===== config.mk =====
export PLATFORM = asap7
export DESIGN_NAME = result_demux4
export DESIGN_NICKNAME = d
export VERILOG_FILES = /design/src/rtl/calc_pkg.sv /design/src/rtl/demux_slot.sv /design/src/rtl/result_demux4.sv
export SDC_FILE = /design/constraint.sdc
export NUM_CORES = 1
export LEC_CHECK = 0
export BUFFER_PORTS_ARGS = -buffer_cell BUFx2_ASAP7_75t_R
export CORE_UTILIZATION = 57
export CORNER = TC
export DETAILED_ROUTE_END_ITERATION = 8
export PLACE_DENSITY_LB_ADDON = 0.25
export SLEW_MARGIN = 20
export SYNTH_ARGS = -nofsm -noshare
export SYNTH_HDL_FRONTEND = slang
export SYNTH_SLANG_ARGS = --single-unit

===== constraint.sdc =====
# times in ps, capacitances in fF
create_clock -name clk -period 529 [get_ports clk]
set_clock_uncertainty 10 [all_clocks]
set_input_delay 105.8 -clock clk [delete_from_list [all_inputs] [get_ports clk]]
set_output_delay 105.8 -clock clk [all_outputs]
set_load 3 [all_outputs]

===== src/rtl/calc_pkg.sv =====
// Shared constants and types for the result demultiplexer.
package calc_pkg;

  localparam int unsigned DEFAULT_WIDTH = 8;
  localparam int unsigned NUM_CH        = 4;
  localparam int unsigned DROP_MAX      = 15;

  typedef logic [1:0] ch_idx_t;

endpackage


===== src/rtl/demux_slot.sv =====
// One output channel: data register plus valid bit, written on an accepted write and
// cleared when its consumer acknowledges.
module demux_slot #(
  parameter int unsigned WIDTH = calc_pkg::DEFAULT_WIDTH
) (
  input  logic             clk_i,
  input  logic             rst_i,
  input  logic             wr_i,
  input  logic             ack_i,
  input  logic [WIDTH-1:0] d_i,
  output logic [WIDTH-1:0] y_o,
  output logic             vld_o
);

  logic [WIDTH-1:0] y_q, y_d;
  logic             vld_q, vld_d;

  // A write wins over a same-cycle ack so the new word stays valid.
  always_comb begin
    y_d   = y_q;
    vld_d = vld_q;
    if (wr_i) begin
      y_d   = d_i;
      vld_d = 1'b1;
    end else if (ack_i) begin
      vld_d = 1'b0;
    end
  end

  always_ff @(posedge clk_i) begin
    if (rst_i) begin
      y_q   <= '0;
      vld_q <= 1'b0;
    end else begin
      y_q   <= y_d;
      vld_q <= vld_d;
    end
  end

  assign y_o   = y_q;
  assign vld_o = vld_q;

endmodule


===== src/rtl/result_demux4.sv =====
// Routes a data word to one of four registered channels selected by {s2,s1}; writes to a
// full, unacknowledged channel are dropped and counted.
module result_demux4
  import calc_pkg::*;
#(
  parameter int unsigned WIDTH = DEFAULT_WIDTH
) (
  input  logic             clk,
  input  logic             rst,
  input  logic [WIDTH-1:0] d,
  input  logic             s2,
  input  logic             s1,
  input  logic             en,
  input  logic [3:0]       ack,
  output logic             rdy,
  output logic [WIDTH-1:0] y0,
  output logic [WIDTH-1:0] y1,
  output logic [WIDTH-1:0] y2,
  output logic [WIDTH-1:0] y3,
  output logic [3:0]       vld,
  output logic             ovf,
  output logic [3:0]       drop_cnt
);

  ch_idx_t    idx;
  logic [3:0] sel;
  logic [3:0] wr;
  logic       drop;

  logic       ovf_q, ovf_d;
  logic [3:0] cnt_q, cnt_d;

  assign idx = {s2, s1};

  always_comb begin
    sel = 4'b0000;
    unique case (idx)
      2'd0: sel = 4'b0001;
      2'd1: sel = 4'b0010;
      2'd2: sel = 4'b0100;
      2'd3: sel = 4'b1000;
      default: sel = 4'b0000;
    endcase
  end

  // A channel drained by its consumer this cycle can be refilled on the same edge.
  assign rdy  = ~vld[idx] | ack[idx];
  assign wr   = sel & {4{en & rdy}};
  assign drop = en & ~rdy;

  demux_slot #(.WIDTH(WIDTH)) u_slot0 (
    .clk_i(clk), .rst_i(rst), .wr_i(wr[0]), .ack_i(ack[0]), .d_i(d), .y_o(y0), .vld_o(vld[0])
  );
  demux_slot #(.WIDTH(WIDTH)) u_slot1 (
    .clk_i(clk), .rst_i(rst), .wr_i(wr[1]), .ack_i(ack[1]), .d_i(d), .y_o(y1), .vld_o(vld[1])
  );
  demux_slot #(.WIDTH(WIDTH)) u_slot2 (
    .clk_i(clk), .rst_i(rst), .wr_i(wr[2]), .ack_i(ack[2]), .d_i(d), .y_o(y2), .vld_o(vld[2])
  );
  demux_slot #(.WIDTH(WIDTH)) u_slot3 (
    .clk_i(clk), .rst_i(rst), .wr_i(wr[3]), .ack_i(ack[3]), .d_i(d), .y_o(y3), .vld_o(vld[3])
  );

  always_comb begin
    ovf_d = ovf_q;
    cnt_d = cnt_q;
    if (drop) begin
      ovf_d = 1'b1;
      if (cnt_q != 4'(DROP_MAX)) begin
        cnt_d = cnt_q + 4'd1;
      end
    end
  end

  always_ff @(posedge clk) begin
    if (rst) begin
      ovf_q <= 1'b0;
      cnt_q <= 4'd0;
    end else begin
      ovf_q <= ovf_d;
      cnt_q <= cnt_d;
    end
  end

  assign ovf      = ovf_q;
  assign drop_cnt = cnt_q;

endmodule

===== asap7_excerpts/config.mk =====
# Some lines of asap7/config.mk
# A value set with ?= is a default, which the design's own settings replace.
export DONT_USE_CELLS          = *x1p*_ASAP7* *xp*_ASAP7*
export DONT_USE_CELLS          += SDF* ICG*
export IO_PLACER_H             ?= M4
export IO_PLACER_V             ?= M5
export MIN_ROUTING_LAYER       ?= M2
export MIN_CLK_ROUTING_LAYER   ?= M4
export MAX_ROUTING_LAYER       ?= M7

===== asap7_excerpts/tech.lef =====
# Some lines of asap7/lef/asap7_tech_1x_201209.lef
LAYER M2
  TYPE ROUTING ;
  DIRECTION HORIZONTAL ;
  WIDTH 0.018 ;
  PITCH 0.045 0.036 ;
END M2
LAYER M3
  TYPE ROUTING ;
  DIRECTION VERTICAL ;
  PITCH 0.036 ;
  WIDTH 0.018 ;
END M3
LAYER M4
  TYPE ROUTING ;
  DIRECTION HORIZONTAL ;
  PITCH 0.048 ;
  WIDTH 0.024 ;
END M4
LAYER M5
  TYPE ROUTING ;
  DIRECTION VERTICAL ;
  PITCH 0.048 ;
  WIDTH 0.024 ;
END M5
LAYER M6
  TYPE ROUTING ;
  DIRECTION HORIZONTAL ;
  PITCH 0.064 ;
  WIDTH 0.032 ;
END M6
LAYER M7
  TYPE ROUTING ;
  DIRECTION VERTICAL ;
  PITCH 0.064 ;
  WIDTH 0.032 ;
  TYPE ROUTING ;
  DIRECTION VERTICAL ;
END M7
# Some lines of asap7/lef/asap7sc7p5t_28_R_1x_220121a.lef
SITE asap7sc7p5t
  CLASS CORE ;
  SIZE 0.054 BY 0.270 ;
END asap7sc7p5t

===== asap7_excerpts/setRC.tcl =====
# Some lines of asap7/setRC.tcl
# kohm/um and fF/um, for estimates until the routed wires are extracted.
set_layer_rc -layer M2 -resistance 4.62311E-02 -capacitance 1.84542E-01
set_layer_rc -layer M3 -resistance 3.63251E-02 -capacitance 1.53955E-01
set_layer_rc -layer M4 -resistance 2.03083E-02 -capacitance 1.89434E-01
set_layer_rc -layer M5 -resistance 1.93005E-02 -capacitance 1.71593E-01
set_layer_rc -layer M6 -resistance 1.18619E-02 -capacitance 1.76146E-01
set_layer_rc -layer M7 -resistance 1.25311E-02 -capacitance 1.47030E-01
set_wire_rc -signal -resistance 3.23151E-02 -capacitance 1.73323E-01
set_wire_rc -clock -resistance 5.13971E-02 -capacitance 1.44549E-01

===== asap7_excerpts/cells.lib =====
/* An excerpt, not the whole library; the values are those that the flow read. It holds, for a
   selection of cell families, the type with the most total area after synthesis of run 1. It also
   covers part of the worst setup path after synthesis of run 1. Delay tables are given for some
   arcs of that path, cut to the rows and columns near its slews and loads. Where several tables fit
   an arc's edges, the slowest sets its delay; tables that set no delay on this path are left out.
   The other tables are samples, cut to their first index points. Units and nominal conditions, the
   same in each file, are given once. Other cells, attributes and tables are omitted. */
/* asap7/lib/NLDM/asap7sc7p5t_AO_RVT_TT_nldm_211120.lib.gz */
library (asap7sc7p5t_AO_RVT_TT_nldm_211120) {
  delay_model : table_lookup;
  capacitive_load_unit (1,ff);
  leakage_power_unit : "1pW";
  time_unit : "1ps";
  voltage_unit : "1V";
  input_threshold_pct_fall : 50;
  input_threshold_pct_rise : 50;
  nom_temperature : 25;
  nom_voltage : 0.7;
  output_threshold_pct_fall : 50;
  output_threshold_pct_rise : 50;
  slew_lower_threshold_pct_fall : 10;
  slew_lower_threshold_pct_rise : 10;
  slew_upper_threshold_pct_fall : 90;
  slew_upper_threshold_pct_rise : 90;
  operating_conditions (PVT_0P7V_25C) {
    process : 1;
    temperature : 25;
    voltage : 0.7;
  }
  lu_table_template (delay_template_7x7_x1) {
    variable_1 : input_net_transition;
    variable_2 : total_output_net_capacitance;
  }
  cell (AOI211x1_ASAP7_75t_R) {
    area : 0.17496;
    pin (Y) {
      direction : output;
      function : "(!A1 * !B * !C) + (!A2 * !B * !C)";
      timing () {
        related_pin : "B";
        timing_sense : negative_unate;
        timing_type : combinational;
        when : "(!A1 * A2 * !C)";
        cell_rise (delay_template_7x7_x1) {
          index_1 ("10, 20, 40");
          index_2 ("1.44, 2.88, 5.76");
          values ( \
            "18.4741, 26.8964, 43.6016", \
            "21.0094, 29.4314, 46.1178", \
            "25.3675, 34.4912, 51.2719" \
          );
        }
      }
    }
    pin (A1) {
      direction : input;
      capacitance : 0.821352;
    }
    pin (A2) {
      direction : input;
      capacitance : 0.905058;
    }
    pin (B) {
      direction : input;
      capacitance : 0.880672;
    }
    pin (C) {
      direction : input;
      capacitance : 0.96419;
    }
  }
}
/* asap7/lib/NLDM/asap7sc7p5t_INVBUF_RVT_TT_nldm_220122.lib.gz */
library (asap7sc7p5t_INVBUF_RVT_TT_nldm_211120) {
  lu_table_template (delay_template_7x7_x1) {
    variable_1 : input_net_transition;
    variable_2 : total_output_net_capacitance;
  }
  cell (BUFx6f_ASAP7_75t_R) {
    area : 0.1458;
    pin (Y) {
      direction : output;
      function : "A";
      timing () {
        related_pin : "A";
        timing_sense : positive_unate;
        timing_type : combinational;
        cell_rise (delay_template_7x7_x1) {
          index_1 ("5, 10");
          index_2 ("2.88, 5.76, 11.52");
          values ( \
            "14.6889, 17.1104, 21.3629", \
            "16.4199, 18.8364, 23.095" \
          );
        }
      }
    }
    pin (A) {
      direction : input;
      capacitance : 1.20287;
    }
  }
  cell (INVx1_ASAP7_75t_R) {
    area : 0.04374;
    pin (Y) {
      direction : output;
      function : "!A";
      timing () {
        related_pin : "A";
        timing_sense : negative_unate;
        timing_type : combinational;
        cell_rise (delay_template_7x7_x1) {
          index_1 ("10, 20, 40");
          index_2 ("2.88, 5.76");
          values ( \
            "17.3129, 28.738", \
            "21.1646, 32.4575", \
            "28.2361, 39.9619" \
          );
        }
      }
    }
    pin (A) {
      direction : input;
      capacitance : 0.619928;
    }
  }
}
/* asap7/lib/NLDM/asap7sc7p5t_OA_RVT_TT_nldm_211120.lib.gz */
library (asap7sc7p5t_OA_RVT_TT_nldm_211120) {
  cell (OA211x2_ASAP7_75t_R) {
    area : 0.11664;
    leakage_power () {
      value : 158.446;
    }
    pin (Y) {
      direction : output;
      function : "(A1 * B * C) + (A2 * B * C)";
    }
    pin (A1) {
      direction : input;
      capacitance : 0.488092;
    }
    pin (A2) {
      direction : input;
      capacitance : 0.516908;
    }
    pin (B) {
      direction : input;
      capacitance : 0.393812;
    }
    pin (C) {
      direction : input;
      capacitance : 0.404454;
    }
  }
}
/* asap7/lib/NLDM/asap7sc7p5t_SEQ_RVT_TT_nldm_220123.lib */
library (asap7sc7p5t_SEQ_RVT_TT_nldm_220123) {
  power_lut_template (passive_power_template_7x1) {
    variable_1 : input_transition_time;
  }
  cell (DFFHQNx1_ASAP7_75t_R) {
    area : 0.2916;
    leakage_power () {
      value : 229.737;
    }
    pin (QN) {
      direction : output;
      function : "IQN";
    }
    pin (CLK) {
      direction : input;
      capacitance : 0.474736;
      internal_power () {
        when : "(!D * !QN)";
        fall_power (passive_power_template_7x1) {
          index_1 ("5, 10");
          values ( \
            "0.573837, 0.570405" \
          );
        }
      }
    }
    pin (D) {
      direction : input;
      capacitance : 0.558822;
    }
    ff (IQN,IQNN) {
      clocked_on : "CLK";
      next_state : "!D";
    }
  }
}
/* asap7/lib/NLDM/asap7sc7p5t_SIMPLE_RVT_TT_nldm_211120.lib.gz */
library (asap7sc7p5t_SIMPLE_RVT_TT_nldm_211120) {
  lu_table_template (delay_template_7x7_x1) {
    variable_1 : input_net_transition;
    variable_2 : total_output_net_capacitance;
  }
  cell (NAND2x1_ASAP7_75t_R) {
    area : 0.08748;
    leakage_power () {
      value : 91.2355;
    }
    pin (Y) {
      direction : output;
      function : "(!A) + (!B)";
    }
    pin (A) {
      direction : input;
      capacitance : 0.990183;
    }
    pin (B) {
      direction : input;
      capacitance : 0.990331;
    }
  }
  cell (NOR2x1_ASAP7_75t_R) {
    area : 0.08748;
    pin (Y) {
      direction : output;
      function : "(!A * !B)";
      timing () {
        related_pin : "A";
        timing_sense : negative_unate;
        timing_type : combinational;
        cell_fall (delay_template_7x7_x1) {
          index_1 ("20, 40, 80");
          index_2 ("1.44, 2.88");
          values ( \
            "16.4268, 21.2972", \
            "21.9899, 28.065", \
            "29.4085, 37.7984" \
          );
        }
      }
    }
    pin (A) {
      direction : input;
      capacitance : 1.00136;
    }
    pin (B) {
      direction : input;
      capacitance : 1.01718;
    }
  }
  cell (NOR3x2_ASAP7_75t_R) {
    area : 0.2916;
    pin (Y) {
      direction : output;
      function : "(!A * !B * !C)";
      timing () {
        related_pin : "B";
        timing_sense : negative_unate;
        timing_type : combinational;
        cell_fall (delay_template_7x7_x1) {
          index_1 ("10, 20, 40");
          index_2 ("1.44, 2.88");
          values ( \
            "12.3146, 14.8671", \
            "15.594, 18.2347", \
            "20.7118, 24.1255" \
          );
        }
      }
    }
    pin (A) {
      direction : input;
      capacitance : 2.66285;
    }
    pin (B) {
      direction : input;
      capacitance : 2.60414;
    }
    pin (C) {
      direction : input;
      capacitance : 2.40228;
    }
  }
}

---- Cells and area after synthesis of run 1, for the excerpt's cell types ----
instances and area
  cell type                      number  area of all instances (µm²)
  DFFHQNx1                       41      11.956
  OA211x2                        32      3.732
  NAND2x1                        32      2.799
  INVx1                          46      2.012
  BUFx6f                         5       0.729
  NOR2x1                         7       0.612
  NOR3x2                         2       0.583
  AOI211x1                       3       0.525
  types not in the excerpt (14)  35      3.995
  total                          203     26.944

---- Slew, load and delay along the worst setup path after synthesis of run 1 ----
Ideal clock, no wire load.
launch
  kind .................................... input -> output
  input arrival ........................... 105.8 ps
arc by arc
  cell type  arc   edges       input slew (ps)  load (fF)  cell delay (ps)  output arrival (ps)
  BUFx6f     A->Y  rise->rise  0.0              8.33       17.3             123.1
  NOR3x2     B->Y  rise->fall  16.5             1.95       15.4             138.4
  AOI211x1   B->Y  fall->rise  19.1             4.41       38.0             176.5
  NOR2x1     A->Y  rise->fall  64.9             2.30       31.1             207.6
  INVx1      A->Y  fall->rise  32.9             3.00       26.2             233.8
end of the path
  arrival time ............................ 233.8 ps
  data required time ...................... 413.2 ps
  slack ................................... 179.4 ps

==> impl_metrics.csv, run 1 <==
group,metric,value,unit
finish,drive_above_1_share,0.425,
synth,ys_types,22,
timing,max_freq,2520,MHz
floorplan,initial_core_util,0.587,
clock_tree,cts_tree,"built",
synth,yosysTopAreaCellShare,0.444,
floorplan,die_h,8.88,um
clock_tree,cts_resized,0,
synth,yosysTopAreaCell,"DFFHQNx1",
floorplan,num_rows,25,
synth,synthTopCellsByArea,"DFFHQNx1, OA211x2, NAND2x1",
clock_tree,cts_sinks,41,
outcome,status,"finished, final reports clean",
finish,finalNonFillerCells,302,
finish,multi_input_area,10.9,um2
clock_tree,clockBufferDepth,2,
placed_design,io_buffers,58,
synth,synth_common_cells,"INVx1, DFFHQNx1, NAND2x1, OA211x2, BUFx2",
global_route,grt_overflow_total,0,
global_route,track_usage,0.0750,
setup_path,reg2reg_to,"u_slot1.y_o[4]$_SDFFE_PP0P_",
synth,syn_inst,203,
synth,yosysSeqAreaShare,0.444,
power_and_ir_drop,irDropWorstVdd,1260,uV
setup_path,worstRegToRegCells,4,
floorplan,coreArea,45.9,um2
timing,rsz0062_at_grt,"no",
clock_tree,clock-root-buffer,"BUFx2",
routing,wl_per_cell,1.53,um
routing,first_iter_violations,36,
setup_path,r2r_setup_slack,245,ps
synth,avgSynthCellArea,0.133,um2
routing,vias,1864,
routing,via_per_inst,6.17,
synth,synth_most_common_cell,"INVx1",
placed_design,place.gp.congestion,0.495,
power_and_ir_drop,power.density,6120,nW/um2
finish,antenna_cells,0,
synth,async_flop_share,0,
timing,setup_viol,0,
finish,seq_area,12.0,um2
finish,fill_cells,265,
setup_path,worstPathMaxFanout,7,
worst_hold_path,whs_path_depth,1,
clock_tree,htreeDepth,2,
floorplan,die_x,8.88,um
placed_design,placed_cells,294,
synth,ys.flop_type,"DFFHQNx1",
setup_path,cp-end-kind,"output pin",
setup_path,cp.arrival,281,ps
timing,worst_pin_slew,162,ps
synth,synth_nets,220,
routing,ant_nets,0,
floorplan,ios,59,
timing,period_share,0.750,
timing,period_minus_slack,397,ps
timing,drv_slew,0,
timing,max_slew_margin,0.494,
timing,tns,0,ps
clock_tree,cts_buffers,5,
synth,synth_area,26.9,um2
global_route,grt_max_degree,33,
clock_tree,clock_latency,54,ps
setup_path,cp-endpoint,"rdy",
finish,utilization,0.687,
clock_tree,clkTransAtPathRegs,36,ps
routing,remaining_drc_errors,0,
finish,syn2layout_area_growth,17.1,%
setup_path,r2r_start,"u_slot0.vld_o$_SDFFE_PP0P_",
clock_tree,hold_buffers,0,
synth,synth_seq_cells,41,
setup_path,crit_start,"s1",
setup_path,startpoint_type,"input port",
routing,drtPass1Iterations,3,
routing,routed_wl,463,um
clock_tree,cts_setup_buffers,0,
worst_hold_path,min_path_type,"flip-flop to flip-flop",
run,drv_cap,0,
global_route,grt_pass1_vias,1755,
finish,fin_nets,268,
global_route,grt_pass1_wl,756,um
timing,hold_viol_final,0,
power_and_ir_drop,p_leak,27.3,nW
placed_design,hpwl,348,um
floorplan,dieArea,78.8,um2
setup_path,critPathKind,"input port to output pin",
synth,yosys_warnings,1,
setup_path,crit_required,413,ps
-- power by group --
group          internal, W  switching (W)
clock            0.0000325      0.0000305
combinational    0.0000130      0.0000165
sequential       0.0000969     0.00000353
total             0.000142      0.0000505
-- worst min-delay path by stage --
stage / to / slack (ps) / from
after global placement: ovf$_SDFFE_PP0P_ / 44 / ovf$_SDFFE_PP0P_
after floorplan: ovf$_SDFFE_PP0P_ / 42 / ovf$_SDFFE_PP0P_
after global routing: ovf$_SDFFE_PP0P_ / 45 / ovf$_SDFFE_PP0P_
final: ovf$_SDFFE_PP0P_ / 43 / ovf$_SDFFE_PP0P_
after detailed placement: ovf$_SDFFE_PP0P_ / 44 / ovf$_SDFFE_PP0P_
after CTS: ovf$_SDFFE_PP0P_ / 43 / ovf$_SDFFE_PP0P_
-- through the flow --
| step | setup slack (ps) | hold slack (ps) | instance area, um2 | power (W) |
|---|---|---|---|---|
| floorplan | 179 | 42.1 | 26.9 | 0.000127 |
| detailed placement | 135 | 44.3 | 30.6 | 0.000134 |
| global placement | 140 | 43.5 | 30.6 | 0.000134 |
| finish | 132 | 42.9 | 31.6 | 0.000193 |
| global route | 125 | 45.0 | 31.6 | 0.000198 |
| CTS | 134 | 43.1 | 31.6 | 0.000194 |
-- sequential cells by signal, indices dropped and copies added, names as in the netlist --
| name | flops |
|---|---|
| u_slot0.y_o | 8 |
| u_slot2.vld_o | 1 |
| u_slot1.y_o | 8 |
| u_slot0.vld_o | 1 |
| u_slot3.y_o | 8 |
| u_slot2.y_o | 8 |
| u_slot3.vld_o | 1 |
| u_slot1.vld_o | 1 |
| ovf | 1 |
| drop_cnt | 4 |
-- area by class of cell --
class / count / area share
clock inverter: 1 / 0.00231
tap: 50 / 0.0462
timing repair buffer: 58 / 0.134
inverter: 46 / 0.0638
sequential: 41 / 0.379
clock buffer: 7 / 0.0291
multi-input combinational: 99 / 0.346
-- per-layer routing --
| metal | GRT usage | vias to the layer above | wire (um) |
|---|---|---|---|
| M7 | 0 | - | 0 |
| M6 | 0 | 0 | 0 |
| M5 | 0.0365 | 0 | 29 |
| M4 | 0.0338 | 40 | 54 |
| M3 | 0.129 | 120 | 202 |
| M2 | 0.171 | 954 | 176 |
| M1 | - | 750 | - |
-- cell families (layout without fill, tap and decap cells) --
kind of cell,Yosys count,count (layout),synth area share
flip-flops,41,41,0.444
AND/OR/NAND/NOR,56,56,0.208
buffers and inverters,63,112,0.152
AO/OA/AOI/OAI,43,43,0.197
-- worst max-delay path: stages --
cell and delay, ps:
BUFx2 31, NOR3x2 24, AOI211x1 44, NOR2x1 36
INVx1 14, BUFx2 24
-- placed cells by master, fill, tap and decap left out --
cell type and count:
BUFx24 1, NAND2x1 32, NOR3x2 2, OR3x1 3, BUFx2 63, OR2x2 1, AOI211x1 3, NOR2x1 7
AOI221x1 2, INVx1 46, OA211x2 32, OR4x1 2, OA21x2 4, DFFHQNx1 41, BUFx4f 1, NOR3x1 1
AND3x1 1, OR5x1 4, AOI21x1 2, AND4x1 1, INVx3 1, OR4x2 2
No activity file was read; power rests on OpenSTA's default activity.
==> run 2, diff against run 1 <==
Settings changed: CORE_UTILIZATION 57 to 48.
Clock period 529 ps to 350 ps, I/O delays scaled along.
==> run 2 against run 1 <==
Global-route usage is 0.78 points lower. Utilization fell by 9.9 points. Largest cell class unchanged. Flip-flop and latch count unchanged. First-iteration DRC count shrank 36%. Largest power group unchanged. Critical path depth fell by 1. Setup slack got worse by 120 ps. Via count down 1.1%. Count of clock-buffer cells in the layout did not move.
==> impl_metrics.csv, run 2 (synthesis gave the netlist of run 1 again) <==
group,metric,value,unit
outcome,status,"finished, final reports clean",
global_route,grt_max_degree,33,
timing,finalWorstSetupSlack,15.2,ps
finish,antenna_cells,0,
placed_design,place.gp.congestion,0.529,
power_and_ir_drop,power.density,8330,nW/um2
routing,routed_wl,476,um
setup_path,cp_top_family,"flip-flops",
timing,rsz0062_at_grt,"no",
placed_design,place_area,30.9,um2
routing,wl_per_cell,1.52,um
finish,drive_above_1_share,0.440,
floorplan,die_h,9.49,um
placed_design,place_ws,29.1,ps
global_route,grt_overflow_total,0,
floorplan,num_rows,27,
finish,seq_area,12.0,um2
clock_tree,clock_latency,52,ps
routing,via_per_inst,5.89,
timing,max_slew_margin,0.754,
finish,syn2layout_area_growth,18.5,%
clock_tree,clock-root-buffer,"BUFx2",
setup_path,cp_cell_sequence,"NOR3x2 > AOI211x1 > NOR2x1 > INVx1 > BUFx2",
timing,worst_pin_slew,78.8,ps
floorplan,ios,59,
setup_path,worstPathMaxFanout,6,
worst_hold_path,min_path_type,"input port to flip-flop",
setup_path,crit_required,270,ps
timing,period_share,0.957,
timing,drv_slew,0,
power_and_ir_drop,irDropWorstVdd,1650,uV
timing,hold_viol_final,0,
finish,multi_input_area,10.9,um2
setup_path,path_buf_inv,2,
routing,drtPass1Iterations,2,
routing,ant_nets,0,
floorplan,dieArea,90.1,um2
clock_tree,clockBufferDepth,2,
setup_path,startpoint_type,"flip-flop",
floorplan,coreArea,54.3,um2
run,drv_cap,0,
global_route,grt_pass1_vias,1723,
finish,final_common_cell,"BUFx2",
setup_path,cp-end-kind,"output pin",
timing,max_freq,2990,MHz
setup_path,cp.arrival,255,ps
finish,fin_area,31.9,um2
timing,period_minus_slack,335,ps
floorplan,initial_core_util,0.496,
setup_path,r2r_setup_slack,101,ps
clock_tree,hold_buffers,0,
timing,hold_slack,30.3,ps
routing,remaining_drc_errors,0,
clock_tree,cts_tree,"built",
setup_path,critPathKind,"flip-flop to output pin",
clock_tree,cts_buffers,5,
timing,tns,0,ps
clock_tree,clkTransAtPathRegs,35,ps
global_route,grt_pass1_wl,769,um
finish,fill_cells,311,
global_route,track_usage,0.0671,
routing,first_iter_violations,23,
timing,setup_viol,0,
clock_tree,htreeDepth,2,
placed_design,io_buffers,58,
finish,fin_nets,275,
setup_path,slowest_stage,"DFFHQNx1",
routing,vias,1844,
power_and_ir_drop,p_leak,27.5,nW
clock_tree,cts_sinks,41,
finish,final_cell_mix,"BUFx2, INVx1, DFFHQNx1",
floorplan,die_x,9.49,um
placed_design,hpwl,352,um
setup_path,critical_path.max_stage_delay,74,ps
[run 2: changes by cell type in the layout (fill, tap and decap cells not counted)]
cell / delta
BUFx3: +7
BUFx2: +1
BUFx24: -1
[run 2: worst register-to-register path, stage delays in order (launching register included)]
cell and delay [ps]:
DFFHQNx1 74, NOR3x2 22, OR4x2 77, NAND2x1 27, OA211x2 29
[run 2: layout make-up]
cell class / instances / share of cell area
timing repair buffer: 65 / 0.152
tap: 54 / 0.0493
inverter: 46 / 0.0630
multi-input combinational: 99 / 0.342
clock inverter: 1 / 0.00228
clock buffer: 7 / 0.0174
sequential: 41 / 0.375
[run 2: routing by layer]
metal  global-route usage  vias to the layer above  wire (um)
M1                      -                      764          -
M2                  0.143                      946        189
M3                  0.126                      101        223
M4                 0.0312                       33         41
M5                 0.0288                        0         22
M6                      0                        0          0
M7                      0                        -          0
[run 2: path summary, 6_finish.rpt]
path | end | cells past startpoint | startpoint
setup / recovery | rdy | 5 | u_slot0.vld_o$_SDFFE_PP0P_
hold / removal | u_slot3.vld_o$_SDFFE_PP0P_ | 3 | ack[3]
setup reg to reg | u_slot0.y_o[4]$_SDFFE_PP0P_ | 4 | u_slot0.vld_o$_SDFFE_PP0P_
hold reg to reg | ovf$_SDFFE_PP0P_ | 1 | ovf$_SDFFE_PP0P_
[run 2: timing repair]
item                       4_1_cts  5_1_grt
setup endpoints to repair        0        1
setup buffers                    0        4
resized for setup                0        0
[run 2: report_power, final]
| group | internal (W) | switching (W) |
|---|---|---|
| logic | 0.0000211 | 0.0000253 |
| registers | 0.000147 | 0.00000541 |
| clock network | 0.0000237 | 0.0000439 |
[run 2: through the flow]
stage	utilization	std cells	total power, W
final	0.587	313	0.000266
after global routing	0.587	313	0.000273
after CTS	0.581	309	0.000266
after detailed placement	0.570	301	0.000203
after global placement	0.570	301	0.000203
after floorplan	-	203	0.000192
==> run 3, diff against run 2 <==
Settings changed: SETUP_SLACK_MARGIN set to 20.0.
==> run 3 against run 2 <==
Final cell count is the same. Routed wire length fell by 0.42%. Critical endpoint unchanged. Non-clock buffer count unchanged. Register-to-register slack improved by 3 ps. Largest power group unchanged. Count of clock-buffer cells in the layout unchanged. Critical path type unchanged. Worst hold slack got worse by 0.40 ps. Highest routed layer unchanged.
==> impl_metrics.csv, run 3 (synthesis gave the netlist of run 1 again) <==
group,metric,value,unit
timing,period_share,0.896,
timing,rsz0062_at_grt,"no",
timing,tns,0,ps
global_route,grt_overflow_total,0,
global_route,grt_pass1_wl,780,um
clock_tree,clock_latency,52,ps
routing,remaining_drc_errors,0,
worst_hold_path,min_path_type,"input port to flip-flop",
timing,max_freq,3190,MHz
setup_path,r2r_setup_slack,105,ps
placed_design,place.gp.congestion,0.529,
floorplan,die_h,9.49,um
timing,drv_slew,0,
clock_tree,cts_buffers,5,
floorplan,die_x,9.49,um
routing,drtPass1Iterations,3,
floorplan,num_rows,27,
floorplan,initial_core_util,0.496,
clock_tree,htreeDepth,2,
routing,ant_nets,0,
power_and_ir_drop,p_leak,27.6,nW
outcome,status,"finished, final reports clean",
finish,final_common_cell,"BUFx2",
finish,fin_nets,275,
finish,drive_above_1_share,0.440,
clock_tree,cts_setup_buffers,4,
timing,max_slew_margin,0.754,
routing,via_per_inst,5.89,
timing,setup_viol,0,
setup_path,crit_required,270,ps
setup_path,cp.arrival,234,ps
placed_design,hpwl,352,um
global_route,grt_pass1_vias,1750,
routing,first_iter_violations,17,
placed_design,io_buffers,58,
clock_tree,clock-root-buffer,"BUFx2",
clock_tree,cts_tree,"built",
finish,final_cell_mix,"BUFx2, INVx1, DFFHQNx1",
power_and_ir_drop,irDropWorstVdd,1640,uV
setup_path,worstPathMaxFanout,3,
routing,routed_wl,474,um
power_and_ir_drop,power.total,0.000266,W
finish,syn2layout_area_growth,18.5,%
routing,wl_per_cell,1.51,um
setup_path,critPathKind,"flip-flop to output pin",
floorplan,ios,59,
timing,period_minus_slack,314,ps
clock_tree,clkTransAtPathRegs,36,ps
clock_tree,hold_buffers,0,
timing,hold_viol_final,0,
clock_tree,clockBufferDepth,2,
floorplan,coreArea,54.3,um2
clock_tree,cts_resized,0,
global_route,grt_max_degree,33,
setup_path,startpoint_type,"flip-flop",
global_route,track_usage,0.0680,
run,drv_cap,0,
setup_path,cp-end-kind,"output pin",
routing,vias,1845,
finish,fill_cells,311,
floorplan,dieArea,90.1,um2
power_and_ir_drop,power.density,8330,nW/um2
timing,worst_pin_slew,78.7,ps
clock_tree,cts_sinks,41,
finish,antenna_cells,0,
-- run 3: cell counts in the layout (fill, tap and decap cells not counted) --
Identical to the previous run, type by type.
-- run 3: path summary, 6_finish.rpt --
path,startpoint,end,cells past startpoint
setup / recovery,u_slot0.vld_o$_SDFFE_PP0P_,rdy,5
hold reg to reg,ovf$_SDFFE_PP0P_,ovf$_SDFFE_PP0P_,1
setup reg to reg,u_slot0.vld_o$_SDFFE_PP0P_,u_slot0.y_o[4]$_SDFFE_PP0P_,4
hold / removal,ack[3],u_slot3.vld_o$_SDFFE_PP0P_,3
-- run 3: per-layer routing --
layer,routed length (um),global-route usage
M7,0,0
M6,0,0
M5,22,0.0288
M4,47,0.0326
M3,223,0.128
M2,180,0.143
-- run 3: through the flow --
stage	utilization	instances	setup slack [ps]	area [um2]	hold slack, ps
2_1_floorplan	-	203	72.0	26.9	42.1
3_3_place_gp	0.570	301	32.1	30.9	43.6
3_5_place_dp	0.570	301	29.1	30.9	44.2
4_1_cts	0.587	313	36.1	31.9	28.7
5_1_grt	0.587	313	24.0	31.9	27.1
6_report	0.587	313	36.5	31.9	29.9
-- run 3: final cells by class --
class | instances | area (um2) | share of cell area
tap | 54 | 1.57 | 0.0493
clock inverter | 1 | 0.0729 | 0.00228
inverter | 46 | 2.01 | 0.0630
sequential | 41 | 12.0 | 0.375
clock buffer | 7 | 0.554 | 0.0174
multi-input combinational | 99 | 10.9 | 0.342
timing repair buffer | 65 | 4.84 | 0.152
-- run 3: worst max-delay path, cell delays in order, from the launching register on --
cell      delay (ps)
DFFHQNx1          72
NOR3x2            20
AOI211x1          25
NOR2x1            27
INVx1             13
BUFx2             24
-- run 3: power by group --
group	leakage (nW)	switching (W)	internal (W)
Clock	0.622	0.0000440	0.0000237
Sequential	9.12	0.00000533	0.000147
Combinational	17.9	0.0000253	0.0000209
Total	27.6	0.0000746	0.000191
